<file path="config.mk">
export PLATFORM = ihp-sg13g2
export DESIGN_NAME = instruction_fetch
export DESIGN_NICKNAME = d
export VERILOG_FILES = /design/src/rtl/instruction_fetch.sv
export SDC_FILE = /design/constraint.sdc
export NUM_CORES = 1
export LEC_CHECK = 0
export ABC_AREA = 1
export BUFFER_PORTS_ARGS = -buffer_cell sg13g2_buf_2
export CAP_MARGIN = 5
export CORE_ASPECT_RATIO = 0.9
export CORE_MARGIN = 24
export CORE_UTILIZATION = 55
export DETAILED_ROUTE_END_ITERATION = 7
export GPL_TIMING_DRIVEN = 0
export PLACE_DENSITY = 0.95
export SLEW_MARGIN = 10
export SYNTH_ARGS = -nofsm -noshare
export SYNTH_HDL_FRONTEND = slang
export SYNTH_SLANG_ARGS = --single-unit
export TNS_END_PERCENT = 10
</file>
<file path="constraint.sdc">
create_clock -name clk -period 3.35 [get_ports clk]
set_input_delay 1.005 -clock clk [delete_from_list [all_inputs] [get_ports clk]]
set_output_delay 1.005 -clock clk [all_outputs]
set_load 0.05 [all_outputs]
</file>
<file path="src/rtl/instruction_fetch.sv">
// instruction_fetch: samples the PC, runs a req/ack read of instruction memory,
// and holds the returned word in ir for decode under a valid/ready handshake.
module instruction_fetch #(
    parameter int DATA_W = 16,
    parameter int ADDR_W = 16
) (
    input  logic              clk,
    input  logic              rst,
    input  logic [ADDR_W-1:0] pc,
    output logic              pc_enable,
    output logic [ADDR_W-1:0] mem_addr,
    output logic              mem_req,
    input  logic              mem_ack,
    input  logic [DATA_W-1:0] mem_rdata,
    output logic [DATA_W-1:0] ir,
    output logic [ADDR_W-1:0] ir_pc,
    output logic              ir_valid,
    input  logic              ir_ready,
    input  logic              flush,
    output logic [15:0]       fetch_count
);

    localparam logic [1:0] ADDR  = 2'd0;
    localparam logic [1:0] REQ   = 2'd1;
    localparam logic [1:0] HOLD  = 2'd2;
    localparam logic [1:0] DRAIN = 2'd3;

    logic [1:0] state;
    logic [1:0] state_nxt;
    logic       pc_pulse;

    logic in_addr;
    logic in_req;
    logic in_hold;
    logic in_drain;
    logic issue;
    logic take;
    logic retire;
    logic accept;
    logic leave;

    assign in_addr  = (state == ADDR);
    assign in_req   = (state == REQ);
    assign in_hold  = (state == HOLD);
    assign in_drain = (state == DRAIN);

    // A flush in ADDR defers the sample so the freshly loaded PC is used.
    assign issue  = in_addr & ~flush;
    assign take   = in_req & mem_ack & ~flush;
    assign retire = (in_req | in_drain) & mem_ack;
    assign accept = in_hold & ir_ready & ~flush;
    assign leave  = in_hold & (ir_ready | flush);

    // The advance pulse must never race a PC load from the branch bus.
    assign pc_enable = pc_pulse & ~flush;

    // Next-state selection for the fetch sequencer
    always_comb begin
        state_nxt = state;
        case (state)
            ADDR: begin
                if (!flush) state_nxt = REQ;
            end
            REQ: begin
                if (mem_ack) state_nxt = flush ? ADDR : HOLD;
                else if (flush) state_nxt = DRAIN;
            end
            HOLD: begin
                if (flush || ir_ready) state_nxt = ADDR;
            end
            DRAIN: begin
                if (mem_ack) state_nxt = ADDR;
            end
            default: state_nxt = ADDR;
        endcase
    end

    // Sequencer state register
    always_ff @(posedge clk) begin
        if (rst) state <= ADDR;
        else     state <= state_nxt;
    end

    // Memory request: raised with a sampled address, dropped only on ack
    always_ff @(posedge clk) begin
        if (rst) begin
            mem_req  <= 1'b0;
            mem_addr <= '0;
        end else if (issue) begin
            mem_req  <= 1'b1;
            mem_addr <= pc;
        end else if (retire) begin
            mem_req  <= 1'b0;
        end
    end

    // Instruction register written only by a surviving memory response
    always_ff @(posedge clk) begin
        if (rst) begin
            ir    <= '0;
            ir_pc <= '0;
        end else if (take) begin
            ir    <= mem_rdata;
            ir_pc <= mem_addr;
        end
    end

    // Valid flag toward decode, cleared on hand-off or flush
    always_ff @(posedge clk) begin
        if (rst)        ir_valid <= 1'b0;
        else if (take)  ir_valid <= 1'b1;
        else if (leave) ir_valid <= 1'b0;
    end

    // One-cycle PC advance request in the first HOLD cycle
    always_ff @(posedge clk) begin
        if (rst) pc_pulse <= 1'b0;
        else     pc_pulse <= take;
    end

    // Count of instructions handed to decode, wrapping at 16 bits
    always_ff @(posedge clk) begin
        if (rst)         fetch_count <= '0;
        else if (accept) fetch_count <= fetch_count + 16'd1;
    end

endmodule
</file>
==> results of run 1 <==
[power by group through the flow]
| stage | Sequential (µW) | Combinational (µW) | Clock [µW] |
|---|---|---|---|
| floorplan | 1520 | 135 | 0 |
| global placement | 1340 | 461 | 0 |
| detailed placement | 1340 | 487 | 0 |
| CTS | 1330 | 490 | 605 |
| global route | 1340 | 524 | 644 |
| finish | 1330 | 487 | 599 |
[stage by stage]
stage | hold WS (ns) | power [µW]
floorplan | 0.313 | 1650
global placement | 0.274 | 1800
detailed placement | 0.278 | 1830
CTS | 0.287 | 2430
global route | 0.302 | 2510
finish | 0.287 | 2420
[worst max-delay path by stage]
stage                     startpoint                      endpoint  slack (ns)  cells after the start
after floorplan                flush                     pc_enable        1.03                      1
after global placement         flush  fetch_count[15]$_SDFFE_PP0P_        1.02                     11
after detailed placement       flush  fetch_count[15]$_SDFFE_PP0P_        0.95                     11
after CTS                      flush                     pc_enable        1.04                      3
after global routing           flush                     pc_enable        1.02                      3
final                          flush                     pc_enable        1.04                      3
[Yosys cell counts]
cell type,number
a21oi_1,53
and2_1,3
and3_1,1
buf_1,17
dfrbpq_1,69
inv_1,62
inv_2,1
inv_4,1
nand2_1,13
nand2_2,2
nand2b_1,3
nand3_1,2
nand3b_1,1
nand4_1,2
nor2_1,24
nor2_2,1
nor2b_1,2
nor2b_2,1
nor3_1,15
nor3_2,2
o21ai_1,49
tiehi,1
[registers in the layout, summed over array words and instances, names as in the netlist]
signal and count:
fetch_count 16, ir 16, ir_pc 16, ir_valid 1, mem_addr 16, mem_req 1, pc_pulse 1, state 2
[metal layers]
| layer | vias up | part of all wire, % | wire length [µm] |
|---|---|---|---|
| Metal2 | 1218 | 56 | 7180 |
| Metal4 | 0 | 2.9 | 369 |
| Metal3 | 73 | 42 | 5360 |
| Metal1 | 1452 | - | - |
| Metal5 | - | 0 | 0 |
[cell type report]
class                      instances  area, µm²
sequential                        69       3380
fill                             407       2040
multi-input combinational        174       1550
timing repair buffer             119       1050
tie                               69        501
clock buffer                      17        392
inverter                          64        356
buffer                            17        123
clock inverter                    11       59.9
[worst max-delay path, stage by stage]
cell     delay, ns
buf_2         0.08
nor2b_1       0.06
buf_2         0.16
[cells by family after synthesis]
kind of cell	after synthesis	synth area share [%]
flip-flops	69	62.5
other	1	0.134
AND/OR/NAND/NOR	72	11.5
AO/OA/AOI/OAI	102	17.1
buffers and inverters	81	8.85
[cell usage in the layout (no fill, tap or decap)]
| cell type | Yosys | final |
|---|---|---|
| a21oi_1 | 53 | 53 |
| and2_1 | 3 | 3 |
| and3_1 | 1 | 1 |
| buf_1 | 17 | 34 |
| buf_2 | 0 | 102 |
| buf_4 | 0 | 1 |
| buf_8 | 0 | 16 |
| dfrbpq_1 | 69 | 69 |
| inv_1 | 62 | 73 |
| inv_2 | 1 | 1 |
| inv_4 | 1 | 1 |
| nand2_1 | 13 | 13 |
| nand2_2 | 2 | 2 |
| nand2b_1 | 3 | 3 |
| nand3_1 | 2 | 2 |
| nand3b_1 | 1 | 1 |
| nand4_1 | 2 | 2 |
| nor2_1 | 24 | 24 |
| nor2_2 | 1 | 1 |
| nor2b_1 | 2 | 2 |
| nor2b_2 | 1 | 1 |
| nor3_1 | 15 | 15 |
| nor3_2 | 2 | 2 |
| o21ai_1 | 49 | 49 |
| tiehi | 1 | 69 |
==> impl_metrics.yaml, run 1 <==
pwr:
  power_frac_clock_pct: 24.8
  p_sw_uw: 636
  power.internal_uw: 1780
  pwr_density_cell_nw_per_um2: 327
  seq_power_share_pct: 55.1
  peakVddDrop_uv: 4040
  p_leak_uw: 0.173
  switching_share_pct: 26.3
  p_comb_share_pct: 20.1
global_route:
  antenna_found_initial: 0
  grtUsagemetal3_pct: 11.8
  grtUsageTotal_pct: 8.28
  overflow: 0
  grt_max_degree: 17
  grt_pass1_wl_mm: 19.4
  grt_pass1_vias: 2738
  metal2_usage_pct: 22.5
  busiest_layer: "Metal2"
  grt_use_metal4_pct: 0.280
worst_setup_path:
  regToRegEndpoint: "fetch_count[15]$_SDFFE_PP0P_"
  critPathMaxFanout: 4
  r2r-start: "state[0]$_SDFFE_PP0P_"
  r2r_slack_ns: 1.81
  required_ns: 2.34
  critPathArrivalTime_ns: 1.31
  crit_type: "primary input to output pin"
  worstRegToRegCells: 10
  crit_path_start_kind: "primary input"
  endpoint_kind: "output pin"
clocking:
  cts_root_buf: "buf_4"
  cts_setup_buffers: 0
  holdBufCountCts: 0
  cts_sinks: 69
  htreeDepth: 4
  cts_buffers: 17
  clock_path_buffers: 2
  cts_tree: "built"
  clock_latency_ns: 0.33
  clkTransAtPathRegs_ns: 0.03
  cts-resized-gates: 0
floorplanning:
  core_um2: 9450
  die-width_um: 153
  ios: 104
  initial_core_util_pct: 57.3
  die-area_um2: 21700
  fp-row-count: 24
  nWellTaps: 0
  dieHeight_um: 142
place:
  dp_hpwl_mm: 10.5
  place_congestion: 0.549
  io_buffer_count: 102
  place_ws_ns: 0.955
  dp.cells: 512
  place_area_um2: 6950
logic_synthesis:
  yosysWarnings: 1
  yosysUniqueCellTypes: 22
  synthTopCellsByArea: "dfrbpq_1 62%, a21oi_1 8.9%, o21ai_1 8.2%, inv_1 6.2%, nor2_1 3.2%"
  yosysTopAreaCell: "dfrbpq_1"
  synth_area_um2: 5410
  syn_inst: 325
  yosys.area.top_type_share_pct: 62.5
  synth-seq-area-share_pct: 62.5
  post_synth.cell_area_avg_um2: 16.7
  ys_ff_latch: 69
worst_hold_path:
  hp-class: "flip-flop to flip-flop"
  min_to: "ir_pc[9]$_SDFFE_PP0P_"
  hold_path_depth: 2
  hold_start: "ir_pc[9]$_SDFFE_PP0P_"
timing:
  fmax_mhz: 433
  worst_slack_ns: 1.04
  finalMaxSlewViolations: 0
  grt_setup_unrepaired: "false"
  period_share_pct: 69.0
  fin_tns_setup_ns: 0
  slew_headroom_pct: 91.5
  setup_viol: 0
  tightestPinTransition_ns: 0.212
  fin_worst_skew_ns: 0.00563
  drv_fanout: 1
  hold_viol: 0
  layout_min_cycle_time_ns: 2.31
cells_and_area:
  nets: 568
  syn2layout_area_growth_pct: 36.8
  final_layout_size_suffix_gt1_share_pct: 23.5
  final_cell_area_um2: 7410
  fin_util_pct: 78.4
  num_antenna_cells: 0
  fin_cells: 540
detailed_routing:
  vias_per_cell: 5.08
  ant_nets: 0
  wl_per_cell_um: 23.9
  dr.pass1.iters: 4
  drc_errors: 0
  routed_wl_mm: 12.9
  drt_iter0_drc: 235
  dr_total_vias: 2743
status:
  violations: "fanout limit"
  status: "finished with violations"
run:
  cap_violations: 0
Power figures use the tool's default switching activity.
==> run 2: changes to the inputs <==
CORE_UTILIZATION = 46   (was 55)
PLACE_DENSITY = 0.87   (was 0.95)
clock period = 2 ns   (was 3.35 ns; I/O delays follow)
==> run 2 against run 1 <==
Against the previous run: the flow still finishes with violations (fanout limit); sequential share of layout area stayed put; largest power group unchanged; wire length is 3.5% lower; utilization is 12 points lower; critical path type is now primary input to flip-flop; first-iteration DRC count is 40% lower.
==> impl_metrics.yaml, run 2 (synthesis gave the netlist of run 1 again) <==
status:
  status: "finished with violations"
  violations: "fanout limit"
detailed_routing:
  drc_errors: 0
  drt-metal2-wl_mm: 6.88
  vias_per_cell: 4.87
  dr.pass1.iters: 4
  metal3WireLength_mm: 5.41
  drt_iter0_drc: 142
  wl_per_cell_um: 23.1
  ant_nets: 0
  wl_metal4_um: 168
  routed_wl_mm: 12.5
  dr_total_vias: 2629
timing:
  grt_setup_unrepaired: "false"
  drv_fanout: 1
  setup_viol: 0
  hold_viol: 0
  slew_headroom_pct: 91.4
  finalMaxSlewViolations: 0
  fmax_mhz: 586
  fin_worst_skew_ns: 0.00230
  fin_tns_setup_ns: 0
  layout_min_cycle_time_ns: 1.71
  period_share_pct: 85.3
  tightestPinTransition_ns: 0.217
floorplanning:
  core_um2: 11200
  nWellTaps: 0
  die-area_um2: 24500
  initial_core_util_pct: 48.2
  ios: 104
  dieHeight_um: 151
  fp-row-count: 26
  die-width_um: 162
worst_setup_path:
  critical_path.top_delay_family: "simple AND/OR/NAND/NOR gates"
  required_ns: 2.19
  max_stage_delay_ns: 0.22
  regToRegEndpoint: "fetch_count[13]$_SDFFE_PP0P_"
  worstRegToRegCells: 10
  crit_path_start_kind: "primary input"
  crit_top_cell: "nor3_2"
  path_buf_inv: 2
  crit_chain: "buf_2, inv_2, nand2_2, nor2_2, nand3_1, nor3_2, nand4_1, nor3_2, and2_1, nor2_1, nor3_1"
  crit_slowest_cell: "nand4_1"
  critPathArrivalTime_ns: 1.89
  critPathMaxFanout: 6
  endpoint_kind: "flip-flop"
  r2r_slack_ns: 0.43
  r2r-start: "state[0]$_SDFFE_PP0P_"
  crit_type: "primary input to flip-flop"
cells_and_area:
  seqCellArea_um2: 3380
  nets: 568
  final_cell_mix: "102 x buf_2, 73 x inv_1, 69 x dfrbpq_1, 69 x tiehi, 53 x a21oi_1"
  final_common_cell: "buf_2"
  final_layout_size_suffix_gt1_share_pct: 23.5
  num_antenna_cells: 0
  multi_input_area_um2: 1550
  fin_util_pct: 66.0
  fillers: 579
  syn2layout_area_growth_pct: 36.8
  fin_cells: 540
  final_cell_area_um2: 7410
clocking:
  cts_root_buf: "buf_4"
  clkTransAtPathRegs_ns: 0.03
  cts_buffers: 17
  cts-resized-gates: 0
  htreeDepth: 4
  clock_latency_ns: 0.33
  clock_path_buffers: 2
  cts_sinks: 69
  cts_tree: "built"
  cts_setup_buffers: 0
  holdBufCountCts: 0
run:
  cap_violations: 0
worst_hold_path:
  hold_start: "ir_pc[11]$_SDFFE_PP0P_"
  hold_path_depth: 2
  hp-class: "flip-flop to flip-flop"
  min_to: "ir_pc[11]$_SDFFE_PP0P_"
pwr:
  peakVddDrop_uv: 9040
  p_leak_uw: 0.276
  pwr_density_cell_nw_per_um2: 545
place:
  place_congestion: 0.569
  place_area_um2: 6950
  dp.cells: 512
  dp_hpwl_mm: 10.3
  io_buffer_count: 102
global_route:
  grt_pass1_wl_mm: 18.8
  antenna_found_initial: 0
  overflow: 0
  grt_pass1_vias: 2722
  grt_max_degree: 17
  grtUsageTotal_pct: 7.09
run 2: report_power, final:
group,internal (µW),switching (µW)
clock network,618,381
logic,221,586
registers,2150,82.2
run 2: through the flow:
stage	hold slack (ns)	power [µW]	setup WS, ns
after floorplan	0.313	2770	0.284
after global placement	0.274	3010	0.0754
after detailed placement	0.278	3060	-0.0259
after CTS	0.288	4060	0.320
after global routing	0.298	4210	0.135
final	0.285	4030	0.295
run 2: metal layers:
| layer | part of all wire (%) | track usage, % |
|---|---|---|
| Metal2 | 55 | 17.9 |
| Metal3 | 43 | 11.2 |
| Metal4 | 1.3 | 0.152 |
| Metal5 | 0 | 0 |
run 2: worst max path at each step:
stage | start | end | slack, ns | depth (start not counted)
detailed placement | flush | fetch_count[15]$_SDFFE_PP0P_ | -0.03 | 11
CTS | flush | fetch_count[13]$_SDFFE_PP0P_ | 0.32 | 11
finish | flush | fetch_count[13]$_SDFFE_PP0P_ | 0.29 | 11
floorplan | flush | fetch_count[15]$_SDFFE_PP0P_ | 0.28 | 10
global route | flush | fetch_count[13]$_SDFFE_PP0P_ | 0.14 | 11
global placement | flush | fetch_count[15]$_SDFFE_PP0P_ | 0.08 | 11
run 2: area by class of cell:
cell class | count | area share [%]
flip-flops and latches | 69 | 45.6
multi-input cells | 174 | 20.9
repair buffers | 119 | 14.2
tie cells | 69 | 6.76
clock buffers | 17 | 5.29
inverters | 64 | 4.80
plain buffers | 17 | 1.67
clock inverters | 11 | 0.808
run 2: worst register-to-register path: stages, from the launching register on:
cell,delay [ns]
dfrbpq_1,0.20
inv_4,0.04
nand2_2,0.05
nor2_2,0.10
nand3_1,0.15
nor3_2,0.15
nand4_1,0.22
nor3_2,0.22
and2_1,0.16
nor2_1,0.05
nor3_1,0.10
==> run 3: changes to the inputs <==
CORE_MARGIN = default   (was 24)
RECOVER_POWER = 25   (was default)
==> run 3 against run 2 <==
Against the previous run: the flow still finishes with violations (fanout limit); clock power hardly changed; register-to-register slack worse by 0.08 ns; sequential power about the same; combinational power decreased by 1%; fmax fell by 3.9%; wire length fell by 2.6%; utilization about the same; largest power group unchanged; highest routed layer unchanged.
==> impl_metrics.yaml, run 3 (synthesis gave the netlist of run 1 again) <==
cells_and_area:
  fin_cells: 540
  final_layout_size_suffix_gt1_share_pct: 20.4
  num_antenna_cells: 0
  nets: 568
  fillers: 568
  final_cell_mix: "87 x buf_2, 73 x inv_1, 69 x dfrbpq_1, 69 x tiehi, 53 x a21oi_1"
  syn2layout_area_growth_pct: 36.2
  final_common_cell: "buf_2"
  fin_util_pct: 65.9
clocking:
  cts_buffers: 17
  holdBufCountCts: 0
  cts_setup_buffers: 0
  clkTransAtPathRegs_ns: 0.03
  cts_root_buf: "buf_4"
  cts_sinks: 69
  cts-resized-gates: 0
  htreeDepth: 4
  clock_latency_ns: 0.33
  cts_tree: "built"
  clock_path_buffers: 2
global_route:
  grt_pass1_wl_mm: 18.6
  antenna_found_initial: 0
  grt_max_degree: 17
  overflow: 0
  grtUsageTotal_pct: 8.24
  grt_pass1_vias: 2669
worst_hold_path:
  min_to: "ir[14]$_SDFFE_PP0P_"
  hp-class: "flip-flop to flip-flop"
  hold_path_depth: 2
  hold_start: "ir[14]$_SDFFE_PP0P_"
timing:
  fmax_mhz: 564
  period_share_pct: 88.7
  finalMaxSlewViolations: 0
  layout_min_cycle_time_ns: 1.77
  fin_tns_setup_ns: 0
  hold_viol: 0
  tightestPinTransition_ns: 0.248
  drv_fanout: 1
  grt_setup_unrepaired: "false"
  setup_viol: 0
  fin_worst_skew_ns: 0.00238
  slew_headroom_pct: 90.1
detailed_routing:
  drc_errors: 0
  dr.pass1.iters: 4
  wl_per_cell_um: 22.5
  ant_nets: 0
  drt-metal2-wl_mm: 6.89
  routed_wl_mm: 12.1
  dr_total_vias: 2676
  drt_iter0_drc: 152
  vias_per_cell: 4.96
  wl_metal4_um: 152
  metal3WireLength_mm: 5.09
place:
  io_buffer_count: 102
  dp_hpwl_mm: 9.93
  place_congestion: 0.508
  dp.cells: 512
pwr:
  p_leak_uw: 0.278
  pwr_density_cell_nw_per_um2: 546
  peakVddDrop_uv: 5210
run:
  cap_violations: 0
worst_setup_path:
  crit_path_start_kind: "primary input"
  crit_slowest_cell: "nand4_1"
  critPathArrivalTime_ns: 1.97
  crit_type: "primary input to flip-flop"
  regToRegEndpoint: "fetch_count[13]$_SDFFE_PP0P_"
  crit_chain: "buf_2, inv_2, nand2_1, nor2_1, nand3_1, nor3_2, nand4_1, nor3_2, and2_1, nor2_1, nor3_1"
  worstRegToRegCells: 10
  required_ns: 2.19
  critPathMaxFanout: 6
  r2r_slack_ns: 0.35
  max_stage_delay_ns: 0.24
  endpoint_kind: "flip-flop"
  r2r-start: "state[0]$_SDFFE_PP0P_"
floorplanning:
  die-width_um: 149
  ios: 104
  core_um2: 11200
  initial_core_util_pct: 48.4
  fp-row-count: 26
  nWellTaps: 0
  die-area_um2: 20600
  dieHeight_um: 138
status:
  violations: "fanout limit"
  status: "finished with violations"
run 3: changes by cell type in the layout (fill, tap and decap cells not counted):
cell	previous run	this run
nand2_1	13	14
buf_2	102	87
nand2_2	2	1
nor2_1	24	25
buf_1	34	49
nor2_2	1	0
run 3: report_power, final:
group | internal [µW] | total (µW) | switching (µW)
registers | 2150 | 2230 | 81.8
logic | 212 | 795 | 583
clock network | 619 | 1000 | 384
run 3: critical path, delay by kind of cell:
family        cells  cell delay, ns
simple gates      9            1.25
buf+inv           2            0.12
run 3: stage by stage:
stage	total power, µW	instance area [µm²]	hold WS (ns)	worst slack (ns)
after floorplan	2770	5910	0.313	0.284
after global placement	3010	6830	0.274	0.0735
after detailed placement	3060	6950	0.278	-0.0231
after CTS	4060	7410	0.288	0.325
after global routing	4190	7370	0.297	0.106
final	4030	7370	0.286	0.226
run 3: layout make-up:
class	count	area, µm²	share of cell area, %
Timing Repair Buffer	119	1020	13.9
Buffer	17	123	1.67
Inverter	64	356	4.82
Clock buffer	17	392	5.32
Multi-Input combinational cell	174	1540	20.9
Sequential cell	69	3380	45.9
Clock inverter	11	59.9	0.812
Tie cell	69	501	6.79
run 3: layer usage:
metal,up-vias,GRT usage (%),share of wire (%)
Metal1,1460,-,-
Metal2,1170,21.7,57
Metal3,46,12.2,42
Metal4,0,0,1.3
Metal5,-,0,0
run 3: how the worst max path moves through the flow:
stage / from / end / slack, ns / cells past startpoint
4_1_cts: flush / fetch_count[13]$_SDFFE_PP0P_ / 0.32 / 11
5_1_grt: flush / fetch_count[13]$_SDFFE_PP0P_ / 0.11 / 11
2_1_floorplan: flush / fetch_count[15]$_SDFFE_PP0P_ / 0.28 / 10
6_report: flush / fetch_count[13]$_SDFFE_PP0P_ / 0.23 / 11
3_3_place_gp: flush / fetch_count[15]$_SDFFE_PP0P_ / 0.07 / 11
3_5_place_dp: flush / fetch_count[13]$_SDFFE_PP0P_ / -0.02 / 11
